--- src/rtl/shot_sequencer.sv ---
// shot_sequencer: fast-gate armed, delayed single-pulse trigger with detector handshake.
// Optional READY_TIMEOUT_EN adds a detector_ready wait timeout leading to FAULT.
module shot_sequencer #(
  parameter int SYNC_STAGES     = 2,
  parameter int DEBOUNCE_CYCLES = 10,
  parameter int DELAY_W         = 24,
  parameter int PULSE_CYCLES    = 20,
  parameter int MAX_SHOTS       = 4,
  parameter int SHOT_W          = 8,
  parameter int TIMEOUT_CYCLES  = 2000000
) (
  input  logic               clock,
  input  logic               reset,
  input  logic               enable,
  input  logic               start_signal,
  input  logic               fg_signal,
  input  logic               detector_ready,
  input  logic [DELAY_W-1:0] trig_delay,
  output logic               output_trigger,
  output logic               armed,
  output logic               busy,
  output logic [SHOT_W-1:0]  shot_count,
  output logic               done,
  output logic               fault
);
  localparam int TW  = TIMEOUT_CYCLES > PULSE_CYCLES ? $clog2(TIMEOUT_CYCLES + 1) : $clog2(PULSE_CYCLES + 1);
  localparam int CW  = DELAY_W > TW ? DELAY_W : TW;
  localparam int DBW = $clog2(DEBOUNCE_CYCLES + 1);

  typedef enum logic [2:0] {IDLE, ARMED, DELAY, FIRE, WAIT_ACK, WAIT_RDY, DONE, FAULT} state_t;

  state_t state, state_n;
  logic [SYNC_STAGES-1:0] start_sync, fg_sync, rdy_sync;
  logic start_s, fg_s, rdy_s, fg_prev, fg_edge, start_deb;
  logic [DBW-1:0] dbc;
  logic [CW-1:0] cnt, cnt_n;
  logic [SHOT_W-1:0] shot_n;

  assign start_s = start_sync[SYNC_STAGES-1];
  assign fg_s    = fg_sync[SYNC_STAGES-1];
  assign rdy_s   = rdy_sync[SYNC_STAGES-1];

  // fg_edge is registered so the trigger lands SYNC_STAGES+2+D clocks after the first fg sample
  always_ff @(posedge clock or posedge reset) begin
    if (reset) begin
      start_sync <= '0;
      fg_sync    <= '0;
      rdy_sync   <= '1;
      fg_prev    <= 1'b0;
      fg_edge    <= 1'b0;
      start_deb  <= 1'b0;
      dbc        <= '0;
    end else begin
      start_sync <= {start_sync[SYNC_STAGES-2:0], start_signal};
      fg_sync    <= {fg_sync[SYNC_STAGES-2:0], fg_signal};
      rdy_sync   <= {rdy_sync[SYNC_STAGES-2:0], detector_ready};
      fg_prev    <= fg_s;
      fg_edge    <= fg_s & ~fg_prev;
      dbc        <= (start_s == start_deb || dbc == DBW'(DEBOUNCE_CYCLES - 1)) ? '0 : dbc + 1'b1;
      if (start_s != start_deb && dbc == DBW'(DEBOUNCE_CYCLES - 1))
        start_deb <= start_s;
    end
  end

  always_ff @(posedge clock or posedge reset) begin
    if (reset) begin
      state      <= IDLE;
      cnt        <= '0;
      shot_count <= '0;
    end else begin
      state      <= state_n;
      cnt        <= cnt_n;
      shot_count <= shot_n;
    end
  end

  always_comb begin
    state_n = state;
    cnt_n   = cnt;
    shot_n  = shot_count;
    case (state)
      IDLE: if (enable && start_deb) begin
        state_n = ARMED;
        shot_n  = '0;
      end
      ARMED: if (!start_deb || !enable) state_n = IDLE;
        else if (fg_edge) begin
          state_n = DELAY;
          cnt_n   = CW'(trig_delay);
        end
      DELAY: if (!start_deb || !enable) state_n = IDLE;
        else if (cnt == '0) begin
          state_n = FIRE;
          shot_n  = &shot_count ? shot_count : shot_count + 1'b1;
        end else cnt_n = cnt - 1'b1;
      FIRE: if (cnt == CW'(PULSE_CYCLES - 1)) begin
          state_n = WAIT_ACK;
          cnt_n   = '0;
        end else cnt_n = cnt + 1'b1;
      WAIT_ACK: state_n = !enable ? IDLE : !rdy_s ? WAIT_RDY : WAIT_ACK;
      WAIT_RDY: if (rdy_s) state_n = (MAX_SHOTS != 0 && shot_count == SHOT_W'(MAX_SHOTS)) ? DONE :
                                     (start_deb && enable) ? ARMED : IDLE;
        else if (!enable) state_n = IDLE;
      DONE:  if (!start_deb || !enable) state_n = IDLE;
      FAULT: if (!start_deb) state_n = IDLE;
      default: state_n = IDLE;
    endcase
`ifdef READY_TIMEOUT_EN
    if (state == WAIT_ACK || state == WAIT_RDY) begin
      cnt_n = cnt + 1'b1;
      if (cnt == CW'(TIMEOUT_CYCLES - 1)) state_n = FAULT;
    end
`endif
  end

  assign output_trigger = state == FIRE;
  assign armed          = state == ARMED;
  assign busy           = state == DELAY || state == FIRE || state == WAIT_ACK || state == WAIT_RDY;
  assign done           = state == DONE;
`ifdef READY_TIMEOUT_EN
  assign fault          = state == FAULT;
`else
  assign fault          = 1'b0;
`endif
endmodule

--- config.mk ---
export PLATFORM = ihp-sg13g2
export DESIGN_NAME = shot_sequencer
export DESIGN_NICKNAME = d
export VERILOG_FILES = /design/src/rtl/shot_sequencer.sv
export SDC_FILE = /design/constraint.sdc
export NUM_CORES = 1
export LEC_CHECK = 0
export BUFFER_PORTS_ARGS = -buffer_cell sg13g2_buf_2
export CAP_MARGIN = 20
export CORE_MARGIN = 30
export CORE_UTILIZATION = 25
export DETAILED_ROUTE_END_ITERATION = 8
export SETUP_SLACK_MARGIN = 0.2
export SYNTH_ARGS = -nofsm -noshare
export SYNTH_HDL_FRONTEND = slang
export SYNTH_SLANG_ARGS = --single-unit
--- constraint.sdc ---
create_clock -name clock -period 1.86 [get_ports clock]
set_input_delay 0.372 -clock clock [delete_from_list [all_inputs] [get_ports clock]]
set_output_delay 0.372 -clock clock [all_outputs]
set_load 0.02 [all_outputs]
* Word level (Yosys, flattened, before mapping)
Cells that the tools add are included.
** Word-level totals
- Register bits after elaboration :: 48
- Latch bits :: 0
- Memory bits (writable) :: 0
- ROM bits :: 0
- Input port bits :: 30
- Output and inout port bits :: 13
- Logic and storage cells :: 85
- Memories kept :: 0
** Cells by class
- $add $sub $neg :: 4
- $mul :: 0
- Divide/modulo/power cells :: 0
- Order comparisons :: 0
- Eq/ne operators :: 25
- Shift operators :: 0
- Mux-type cells :: 27
- Bitwise gates (word level) :: 2
- Reductions and logical operators :: 17
** Operators with widths (count)
- $mux W24 :: 5
- $pmux W24 S3 :: 1
- $mux W3 :: 12
- $mux W8 :: 4
- $add A24 B1 Y24 const B :: 1
- $eq A24 B5 Y1 const B :: 1
- $logic_not A24 Y1 :: 1
- $pmux W3 S8 :: 1
- $sub A24 B1 Y24 const B :: 1
- $pmux W8 S2 :: 1
- $ne A2 B2 Y1 const B :: 7
- $eq A3 B3 Y1 const B :: 4
- $reduce_and A5 Y1 :: 2
- $add A8 B1 Y8 const B :: 1
- $eq A8 B3 Y1 const B :: 1
- $reduce_and A8 Y1 :: 1
- $reduce_and A7 Y1 :: 1
- $eq A3 B2 Y1 const B :: 2
- $ne A2 B1 Y1 const B :: 3
- $ne A3 B3 Y1 const B :: 2
- $logic_or A1 B1 Y1 :: 5
- $add A4 B1 Y4 const B :: 1
- $eq A4 B4 Y1 const B :: 1
- $mux W4 :: 1
- 12 further kinds :: 15

* Logic depth before layout (Yosys ltp)
Gate-level depths: netlist (run 1).
- Depth after elaboration :: 5
- Mapped depth :: 10
- Mapped depth without buffers :: 7

* Worst setup path after synthesis (run 1)
Ideal clock, no wire load.
- Kind :: reg-to-reg
- Start :: register cnt[0]
- End :: register state[2]
- Setup time :: 0.117 ns
- Arrival time :: 1.420 ns
- Data required time :: 1.743 ns
- Slack :: 0.322 ns
- Cell stages (with the launch flop) :: 11
- Path buffers :: 4
- Period minus slack after synthesis :: 1.538 ns
- Path through :: dfrbpq_1 buf_4 or4_1 buf_4 or4_1 buf_4 or3_1 a221oi_1 buf_2 and3_1 a21o_1
** On the way
- Longest elaborated chain between the ends :: 3
- Elaborated cells on any way between the ends :: 5
- Those cells by class :: eq/ne (3); reduce/logical (2)
** Ends and longest elaborated chain
- start, declared :: RTL line 36 : logic [CW-1:0] cnt, cnt_n;
- start signal, assigned :: RTL line 72 : cnt <= cnt_n;
- $eq A24 B5 Y1 or $logic_not A24 Y1 (tied branches) :: RTL line 96, 92
- $ne A2 B1 Y1 (no source line) or $ne A3 B3 Y1 (tied branches)
- $reduce_and A7 Y1 (no source line) (*)
- end signal, assigned :: RTL line 71 : state <= state_n;
- end, declared :: RTL line 32 : state_t state, state_n;
Mark *: on every way between the ends. The rest lies on a longest branch, timed or not.
A chain may end at the register's enable or synchronous reset.

* Worst setup path after layout (run 1)
- Start :: register cnt[7]
- End :: register cnt[20]
** On the way
- Longest elaborated chain between the ends :: 4
- Elaborated cells on any way between the ends :: 10
- Those cells by class :: add/sub (2); eq/ne (2); mux (4); reduce/logical (2)
** Ends and longest elaborated chain
- $sub A24 B1 Y24 :: RTL line 95 : end else cnt_n = cnt - 1'b1;
- $mux W24 :: RTL line 92 : else if (cnt == '0) begin
- $mux W24 :: RTL line 91 : DELAY: if (!start_deb || !enable) state_n = IDLE;
- $pmux W24 S3 :: RTL line 81 : case (state)
Parallel ways exist; a longest one is shown, timed or not. The select of a mux whose other input is x is not followed.

==> results of run 1 <==
area by class of cell:
type / instances / share of cell area, %
clock buffers: 9 / 3.01
inverters: 22 / 1.70
multi-input cells: 337 / 48.8
flip-flops and latches: 48 / 33.4
tie cells: 1 / 0.103
repair buffers: 109 / 13.0
flip-flops by register name, indices dropped and copies added, names as in the netlist:
| name | count |
|---|---|
| cnt | 24 |
| shot_count | 8 |
| dbc | 4 |
| state | 3 |
| fg_sync | 2 |
| rdy_sync | 2 |
| start_sync | 2 |
| fg_edge | 1 |
| fg_prev | 1 |
| start_deb | 1 |
stage by stage:
stage          cell area [sq um]  setup slack, ns  hold WS, ns  power [mW]  utilization, %
5_1_grt                     7050            0.176        0.196        2.12            27.8
3_3_place_gp                6720            0.206        0.184        1.45            26.5
2_1_floorplan               6430            0.322        0.184        1.42               -
6_report                    7050            0.299        0.192        2.06            27.8
4_1_cts                     6940            0.196        0.192        2.08            27.3
3_5_place_dp                6720            0.181        0.184        1.45            26.5
placed cells by master (no fill, tap or decap), drive strengths merged:
cell      n
nand3    15
or2       2
nand3b    4
or3       3
and3      4
a22oi     9
tielo     1
nor2     36
nand2b   10
nor3     29
mux2      2
and4      9
a21o     11
and2     18
buf     118
or4       4
nand4     9
nor4     22
a221oi   14
nand2    25
dfrbpq   48
nor2b     5
a21oi    27
xor2      7
inv      22
xnor2     5
o21ai    67
logic make-up (layout without fill, tap and decap cells):
group           Yosys count  count (layout)  synth area share (%)
other cells               1               1                 0.113
simple gates            195             195                  29.6
flops                    48              48                  36.6
mux                       2               2                 0.565
buf+inv                  75             140                  10.2
compound gates          128             128                  20.2
xor+xnor                 12              12                  2.71
worst reg2reg max path, stage by stage, from the launching register on:
cell and delay [ns]:
dfrbpq_1 0.22, or3_1 0.18, or4_1 0.28, buf_2 0.15, buf_1 0.13, or4_1 0.25, nor2b_1 0.08, nor4_1 0.06
nor3_2 0.09
layer usage:
| metal | wire [um] | vias up |
|---|---|---|
| Metal3 | 6430 | 86 |
| Metal5 | 0 | - |
| Metal4 | 552 | 0 |
| Metal1 | - | 1805 |
| Metal2 | 7880 | 1612 |
power breakdown:
part           switching [mW]  total, mW  internal (mW)
clock network           0.266      0.623          0.356
registers             0.00781       1.38           1.37
logic                  0.0308     0.0588         0.0280
total                   0.305       2.06           1.76
synthesized netlist by cell type, drive strengths merged:
library cell  count
nor3             29
nand4             9
and4              9
and2             18
nand2            25
nand2b           10
a21oi            27
mux2              2
inv              22
a21o             11
nor4             22
xor2              7
or2               2
buf              53
or3               3
xnor2             5
a221oi           14
dfrbpq           48
or4               4
a22oi             9
and3              4
nor2b             5
nand3            15
nor2             36
tielo             1
nand3b            4
o21ai            67
worst max path at each step:
stage | end | slack (ns) | start | depth (start not counted)
after floorplan | state[2] | 0.32 | cnt[0] | 10
after global placement | cnt[17] | 0.21 | cnt[1] | 7
after detailed placement | cnt[6] | 0.18 | cnt[19] | 8
after CTS | cnt[17] | 0.20 | cnt[1] | 7
after global routing | cnt[20] | 0.18 | cnt[1] | 9
final | cnt[20] | 0.30 | cnt[7] | 8
timing repair:
| item | CTS | global route |
|---|---|---|
| setup buffers | 1 | 9 |
| resized for setup | 0 | 7 |
| pin swaps | 2 | 6 |
| endpoints found under the setup margin | 11 | 29 |
==> metrics, run 1 <==
outcome finished clean; HP Start fg_sync[0]; final hold vios 0; worst hold stages 0; Ys Warns 1; CTS H-tree lvls 3; Non-Filler Instances roughly 530; antenna diode count 0; Worst-path clk slew about 0.03 ns; Core Area ~0.025 sq mm; Seq cells post-synth between 40 and 50; Via density around 6.7; GR Util Metal4 0.0450%; DR DRC count 0; reg-to-reg endpoint cnt[20]; Slew Limit Fails 0; FF-to-FF Start cnt[7]; layer with the highest usage Metal2; Post-Synthesis Cells approximately 460; final wirelength about 15000 um; sequential fraction of the synthesis area ~37%; Leak Pwr ~1200 nW; max-fanout violation count 0; Avg WL per Cell 28.3 um; Multi-input gate area approximately 0.0034 sq mm; cts bufs inserted 9; PortBufs ~40; crit-path cells or3_1 -> or4_1 -> buf_2 -> buf_1 -> or4_1 -> nor2b_1 -> nor4_1 -> nor3_2; clock skew roughly 0.0072 ns; Crit Path Category reg -> reg; vias roughly 3500; worst hold path class reg -> reg; IO Pins 43; # rows 42; Worst Path Required about 1.9 ns; Final HPWL DP ~12000 um; # setup viols final 0; fin crit share 83.9%; initial antenna violation count 0; Clock Tree Buf Depth 2; Initial Util between 20% and 30%; Die W about 220 um; Detailed Routing Iterations Pass 1 4; TritonCTS clock tree done; Slowest-stage cell, CP or4_1; GR Util Metal3 6.29%; share of post-route cells with drive strength above 1 14.4%; final net count approximately 560; die area 0.0485 sq mm; Rel. slew slack around 90%; Max IR drop VDD about 8600 uV; synth unique cells 34; fillers between 1500 and 2000; placer congestion estimate 0.475; main area contributors after synthesis dfrbpq_1 37%, o21ai_1 9.5%, nor2_1 4.1%; Reg area between 0.002 and 0.0025 sq mm; remaining global-route overflow 0; Max Cap Viol 0; DRT antenna net count 0; post-synth top area share between 30% and 40%; setup TNS 0 ns; first-pass GRT wire length around 23000 um; Area Growth Syn to Fin 9.63%; Worst Reg-to-Reg Cells 8; hold worst-path end fg_sync[1]; Metal2 Use GR approximately a tenth; Mapped Nets 491; Cells after DPL approximately 500; Worst-Skew Late Latency about 0.18 ns; max incr delay on CP between 0.2 and 0.3 ns; clock root buffer buf_8; largest net degree at the start of global routing 9; Crit path max-delay family simple AND/OR/NAND/NOR gates; largest area contributor in the netlist dfrbpq_1; CTS Sinks between 40 and 50; worst slew pin tran about 0.31 ns; Overall Global Routing Usage 4.03%; Critical Path AT 1.61 ns; CP max FO 8; Critical path buffers and inverters 2; RSZ-0062 raised after global routing no; Netlist Area Pre-Place 0.00643 sq mm; Max Fclk 641 MHz; Syn Area/Cell approximately 14 sq um; hold_buf cts 0; Tapcell Cnt 0; vias in the first global route 3418; Worst setup SP type register; Critical Path Most Common Cell or4_1; drt first-iter violations ~230; die height between 200 and 250 um; Worst Setup End Kind register; FF-to-FF setup slack ~0.3 ns; P per Cell Area roughly 290 mW/mm^2; min cycle time layout ~1.6 ns
Power figures use the tool's default switching activity.
==> inputs of run 2 (changes only) <==
==> constraint.sdc (replaced) <==
create_clock -name clock -period 1.4 [get_ports clock]
set_input_delay 0.28 -clock clock [delete_from_list [all_inputs] [get_ports clock]]
set_output_delay 0.28 -clock clock [all_outputs]
set_load 0.02 [all_outputs]
==> run 2 against run 1 <==
  * The run now ends with negative setup slack unresolved
  * Sequential cell count stayed put
  * Via count is 6.1% higher
  * Sequential power is 33% higher
  * First-iteration DRC count is 26% lower
  * Routed wire length is 5.0% higher
  * Clock skew is 0.0037 ns lower
  * Cell area is 14% higher
  * Non-clock buffer count is 71 higher
  * Cell count is 13% higher
  * Critical path type unchanged
  * Critical endpoint is now shot_count[3]
==> metrics, run 2 (synthesized netlist as in run 1, its figures left out) <==
layer with the highest usage Metal2; Crit Path Category reg -> reg; Critical path buffers and inverters 2; Worst-path clk slew roughly 0.030 ns; DRT antenna net count 0; Final HPWL DP 12300 um; final wirelength around 16000 um; antenna diode count 0; Core Area 0.0254 sq mm; Final Power approximately 2.8 mW; clock skew 0.00350 ns; final net count between 600 and 700; failing checks negative setup slack; TritonCTS clock tree done; Largest register FFs 24; Rel. slew slack roughly nine tenths; biggest regs cnt (24), shot_count (8), dbc (4); Avg WL per Cell between 20 and 30 um; IO Pins 43; hold_ws between 0.15 and 0.2 ns; cts bufs inserted 9; # rows 42; outcome finished with violations; GR Util Metal3 around 6.8%; die area around 0.049 sq mm; Overall Global Routing Usage 4.25%; initial antenna violation count 0; remaining global-route overflow 0; Initial Util about a quarter; Max Cap Viol 0; max incr delay on CP 0.23 ns; crit-path cells or4_1 -> or4_1 -> buf_8 -> nor4_2 -> o21ai_1 -> buf_1 -> a21o_1 -> a21o_1; Die W approximately 220 um; fin crit share 103%; Tapcell Cnt 0; vias in the first global route between 3000 and 4000; worst slew pin tran around 0.25 ns; largest net degree at the start of global routing 9; Detailed Routing Iterations Pass 1 4; worst hold path class reg -> reg; die height about 220 um; PortBufs between 40 and 50; first-pass GRT wire length approximately 24000 um; Worst Path Required around 1.5 ns; commonest non-fill, non-tap cell in the layout buf_1; Worst-Skew Late Latency 0.18 ns; DR DRC count 0; Max IR drop VDD about 6400 uV; Max Fclk 692 MHz; placer congestion estimate slightly below 0.5; Worst setup SP type register; RSZ-0062 raised after global routing yes; vias approximately 3700; clock root buffer buf_8; Clock Tree Buf Depth 2; Top reg by flops cnt; CTS H-tree lvls 3; Metal2 Use GR 10.6%; Leak Pwr 1120 nW; min cycle time layout about 1.4 ns; # setup viols final 13; Area Growth Syn to Fin 25.2%; Worst Setup End Kind register; share of post-route cells with drive strength above 1 22.4%; drt first-iter violations 167; final hold vios 0; Via density roughly 6.2; Critical Path AT ~1.5 ns; Crit path max-delay family simple AND/OR/NAND/NOR gates; GR Util Metal4 less than 1%; most frequent cells in the layout 100 x buf_1, 67 x o21ai_1, 62 x buf_2, 41 x dfrbpq_1, 32 x nor2_1; CTS Sinks 48; Slew Limit Fails 0; max-fanout violation count 0; CP max FO 4; final setup margin -0.0443 ns; Slowest-stage cell, CP or4_1; P per Cell Area 342 mW/mm^2
run 2: cell count changes in the layout (fill, tap and decap cells not counted), moves of 5 or more:
cell      previous run  this run
buf_1               55       100
buf_2               51        62
buf_8               10        18
dfrbpq_1            48        41
dfrbpq_2             0         7
nor3_1              27        21
nor3_2               2         8
nor4_1              14         9
nor4_2               8        13
run 2: per-stage QoR:
stage | TNS [ns] | instances | area, sq um | util, % | worst slack, ns
2_1_floorplan | -2.14 | 461 | 6450 | - | -0.122
3_3_place_gp | -0.168 | 565 | 7270 | 28.6 | -0.0563
3_5_place_dp | -0.229 | 565 | 7270 | 28.6 | -0.0362
4_1_cts | -0.0290 | 583 | 7840 | 30.9 | -0.0129
5_1_grt | -2.63 | 597 | 8050 | 31.7 | -0.150
6_report | -0.135 | 597 | 8050 | 31.7 | -0.0443
run 2: area by class of cell:
cell class	instances	area, sq um
repair buffers	180	1750
multi-input cells	337	3590
tie cells	1	7.26
flip-flops and latches	48	2360
inverters	22	123
clock buffers	9	212
fillers	1733	17300
run 2: timing repair:
item                       CTS  global route
gates resized for setup     39            25
setup endpoints to repair   38            38
setup buffers                9            14
hold buffers                 0             0
pin swaps                   40            30
run 2: worst reg2reg max path, stage by stage (launching register included):
cell      delay, ns
dfrbpq_2       0.19
or4_1          0.22
or4_1          0.23
buf_8          0.11
nor4_2         0.14
o21ai_1        0.14
buf_1          0.10
a21o_1         0.10
a21o_1         0.11
run 2: final timing paths:
kind	cells after the start	endpoint	slack [ns]	from
setup / recovery	8	shot_count[3]	-0.04	cnt[1]
hold / removal	0	rdy_sync[1]	0.19	rdy_sync[0]
setup reg to reg	8	shot_count[3]	-0.04	cnt[1]
hold reg to reg	0	rdy_sync[1]	0.19	rdy_sync[0]
max in group asynchronous	3	cnt[23]	0.72	reset
min in group asynchronous	3	cnt[0]	0.50	reset
run 2: layer usage:
layer	vias up	wire length (um)
Metal5	-	16
Metal1	1955	-
Metal3	104	6940
Metal2	1656	8200
Metal4	2	448
run 2: report_power, final:
group	total (mW)	internal, mW	switching (mW)
clock network	0.834	0.473	0.360
registers	1.84	1.83	0.0100
logic	0.0788	0.0359	0.0429
==> inputs of run 3 (changes only) <==
--- a/config.mk
+++ b/config.mk
@@ -10,6 +10,7 @@
 export CORE_MARGIN = 30
 export CORE_UTILIZATION = 25
 export DETAILED_ROUTE_END_ITERATION = 8
+export PLACE_DENSITY = 0.42
 export SETUP_SLACK_MARGIN = 0.2
 export SYNTH_ARGS = -nofsm -noshare
 export SYNTH_HDL_FRONTEND = slang
==> run 3 against run 2 <==
  * The flow still finishes with violations (negative setup slack)
  * Critical path depth up 1
  * Clock skew up 0.0019 ns
  * Utilization up 0.22 points
  * Via count up 0.40%
  * Sequential cell count unchanged
  * Die area unchanged
  * Cell area up 0.70%
  * Total power up 0.58%
  * Critical path type unchanged
==> metrics, run 3 (synthesized netlist as in run 1, its figures left out) <==
CTS Sinks 48; Largest register FFs 24; drt first-iter violations approximately 150; # rows 42; Core Area between 0.02 and 0.03 sq mm; Crit Path Category reg -> reg; Max Cap Viol 0; Die W between 200 and 250 um; dpl cell area between 0.007 and 0.008 sq mm; Tapcell Cnt 0; worst hold path class in -> reg; biggest regs cnt (24), shot_count (8), dbc (4); die height approximately 220 um; worst hold stages 1; post-route cell area 0.00810 sq mm; failing checks negative setup slack; remaining global-route overflow 0; Cells after DPL around 570; clock root buffer buf_8; CP max FO 8; hold_ws ~0.19 ns; TritonCTS clock tree done; Top reg by flops cnt; Detailed Routing Iterations Pass 1 4; CTS H-tree lvls 3; Rel. slew slack between 90% and 100%; Non-Filler Instances 597; IO Pins 43; max-fanout violation count 0; share of post-route cells with drive strength above 1 21.1%; Worst Reg-to-Reg Cells 9; Via density roughly 6.3; Clock Tree Buf Depth 2; placer congestion estimate 0.489; vias in the first global route between 3000 and 4000; Max IR drop VDD roughly 3100 uV; commonest non-fill, non-tap cell in the layout buf_1; outcome finished with violations; first-pass GRT wire length between 20000 and 30000 um; final wirelength 16700 um; initial antenna violation count 0; Leak Pwr around 1100 nW; # setup viols final 35; antenna diode count 0; Worst setup SP type register; most frequent cells in the layout 103 x buf_1, 67 x o21ai_1, 56 x buf_2, 42 x dfrbpq_1, 34 x nor2_1; PortBufs 41; setup TNS -2.56 ns; worst slew pin tran ~0.25 ns; DR DRC count 0; RSZ-0062 raised after global routing yes; Critical Path AT between 1.5 and 2 ns; largest net degree at the start of global routing 9; Overall Global Routing Usage under 10%; pre-CTS setup slack -0.116 ns; DRT antenna net count 0; Worst Path Required ~1.5 ns; P per Cell Area ~340 mW/mm^2; min cycle time layout between 1.5 and 2 ns; vias about 3700; Avg WL per Cell around 28 um; fin crit share 108%; Initial Util between 20% and 30%; final setup margin -0.109 ns; Worst Setup End Kind register; cts bufs inserted 9; clock skew about 0.0054 ns; Final HPWL DP approximately 13000 um; die area slightly below 0.05 sq mm; Worst-Skew Late Latency approximately 0.18 ns; final hold vios 0; Worst-path clk slew 0.03 ns; final net count 629; Max Fclk between 600 and 700 MHz; Area Growth Syn to Fin 26.1%; Slew Limit Fails 0
## run 3: cell count changes in the layout (fill, tap and decap cells not counted), moves of 2 or more
cell    before  now
buf_16       4    6
nor2_1      32   34
nor3_1      21   23
buf_2       62   56
buf_1      100  103
nor4_2      13   10
nor4_1       9   12
nor2_2       4    2
buf_8       18   20
nor3_2       8    6
## run 3: per-layer routing
layer | GRT usage, % | wire length (um)
Metal2 | 10.6 | 8370
Metal3 | 7.92 | 7810
Metal4 | 0 | 490
Metal5 | 0 | 0
## run 3: final timing paths
check | from | end | slack (ns)
worst max-delay path | cnt[3] | cnt[3] | -0.11
worst min-delay path | start_signal | start_sync[0] | 0.19
worst max register to register | cnt[3] | cnt[3] | -0.11
worst min register to register | fg_sync[0] | fg_sync[1] | 0.19
max in group asynchronous | reset | dbc[3] | 0.63
min in group asynchronous | reset | cnt[21] | 0.40
## run 3: stage by stage
step	power, mW	utilization, %
after floorplan	1.89	-
after detailed placement	1.94	28.9
after global placement	1.94	28.9
after CTS	2.80	30.6
after global routing	2.85	31.9
final	2.77	31.9
## run 3: where the power goes
part | switching (mW) | internal (mW)
Combinational | 0.0451 | 0.0393
Clock | 0.372 | 0.473
Sequential | 0.00949 | 1.83
Total | 0.427 | 2.34
## run 3: timing repair
item	in CTS	in global routing
gates resized for setup	30	29
pin swaps	30	14
setup buffers	4	15
setup endpoints to repair	38	38
hold buffers	0	0
## run 3: cell type report
class,instances,area [sq um]
Fill cell,1741,17300
Multi-Input combinational cell,337,3540
Clock buffer,9,212
Timing Repair Buffer,180,1850
Sequential cell,48,2360
Tie cell,1,7.26
Inverter,22,136
## run 3: critical path: stages, from the launching register on
cell,delay [ns]
dfrbpq_2,0.18
or4_1,0.24
or4_1,0.23
or3_1,0.19
buf_2,0.09
a21oi_2,0.10
buf_8,0.13
buf_16,0.08
a21oi_2,0.03
a21o_1,0.11
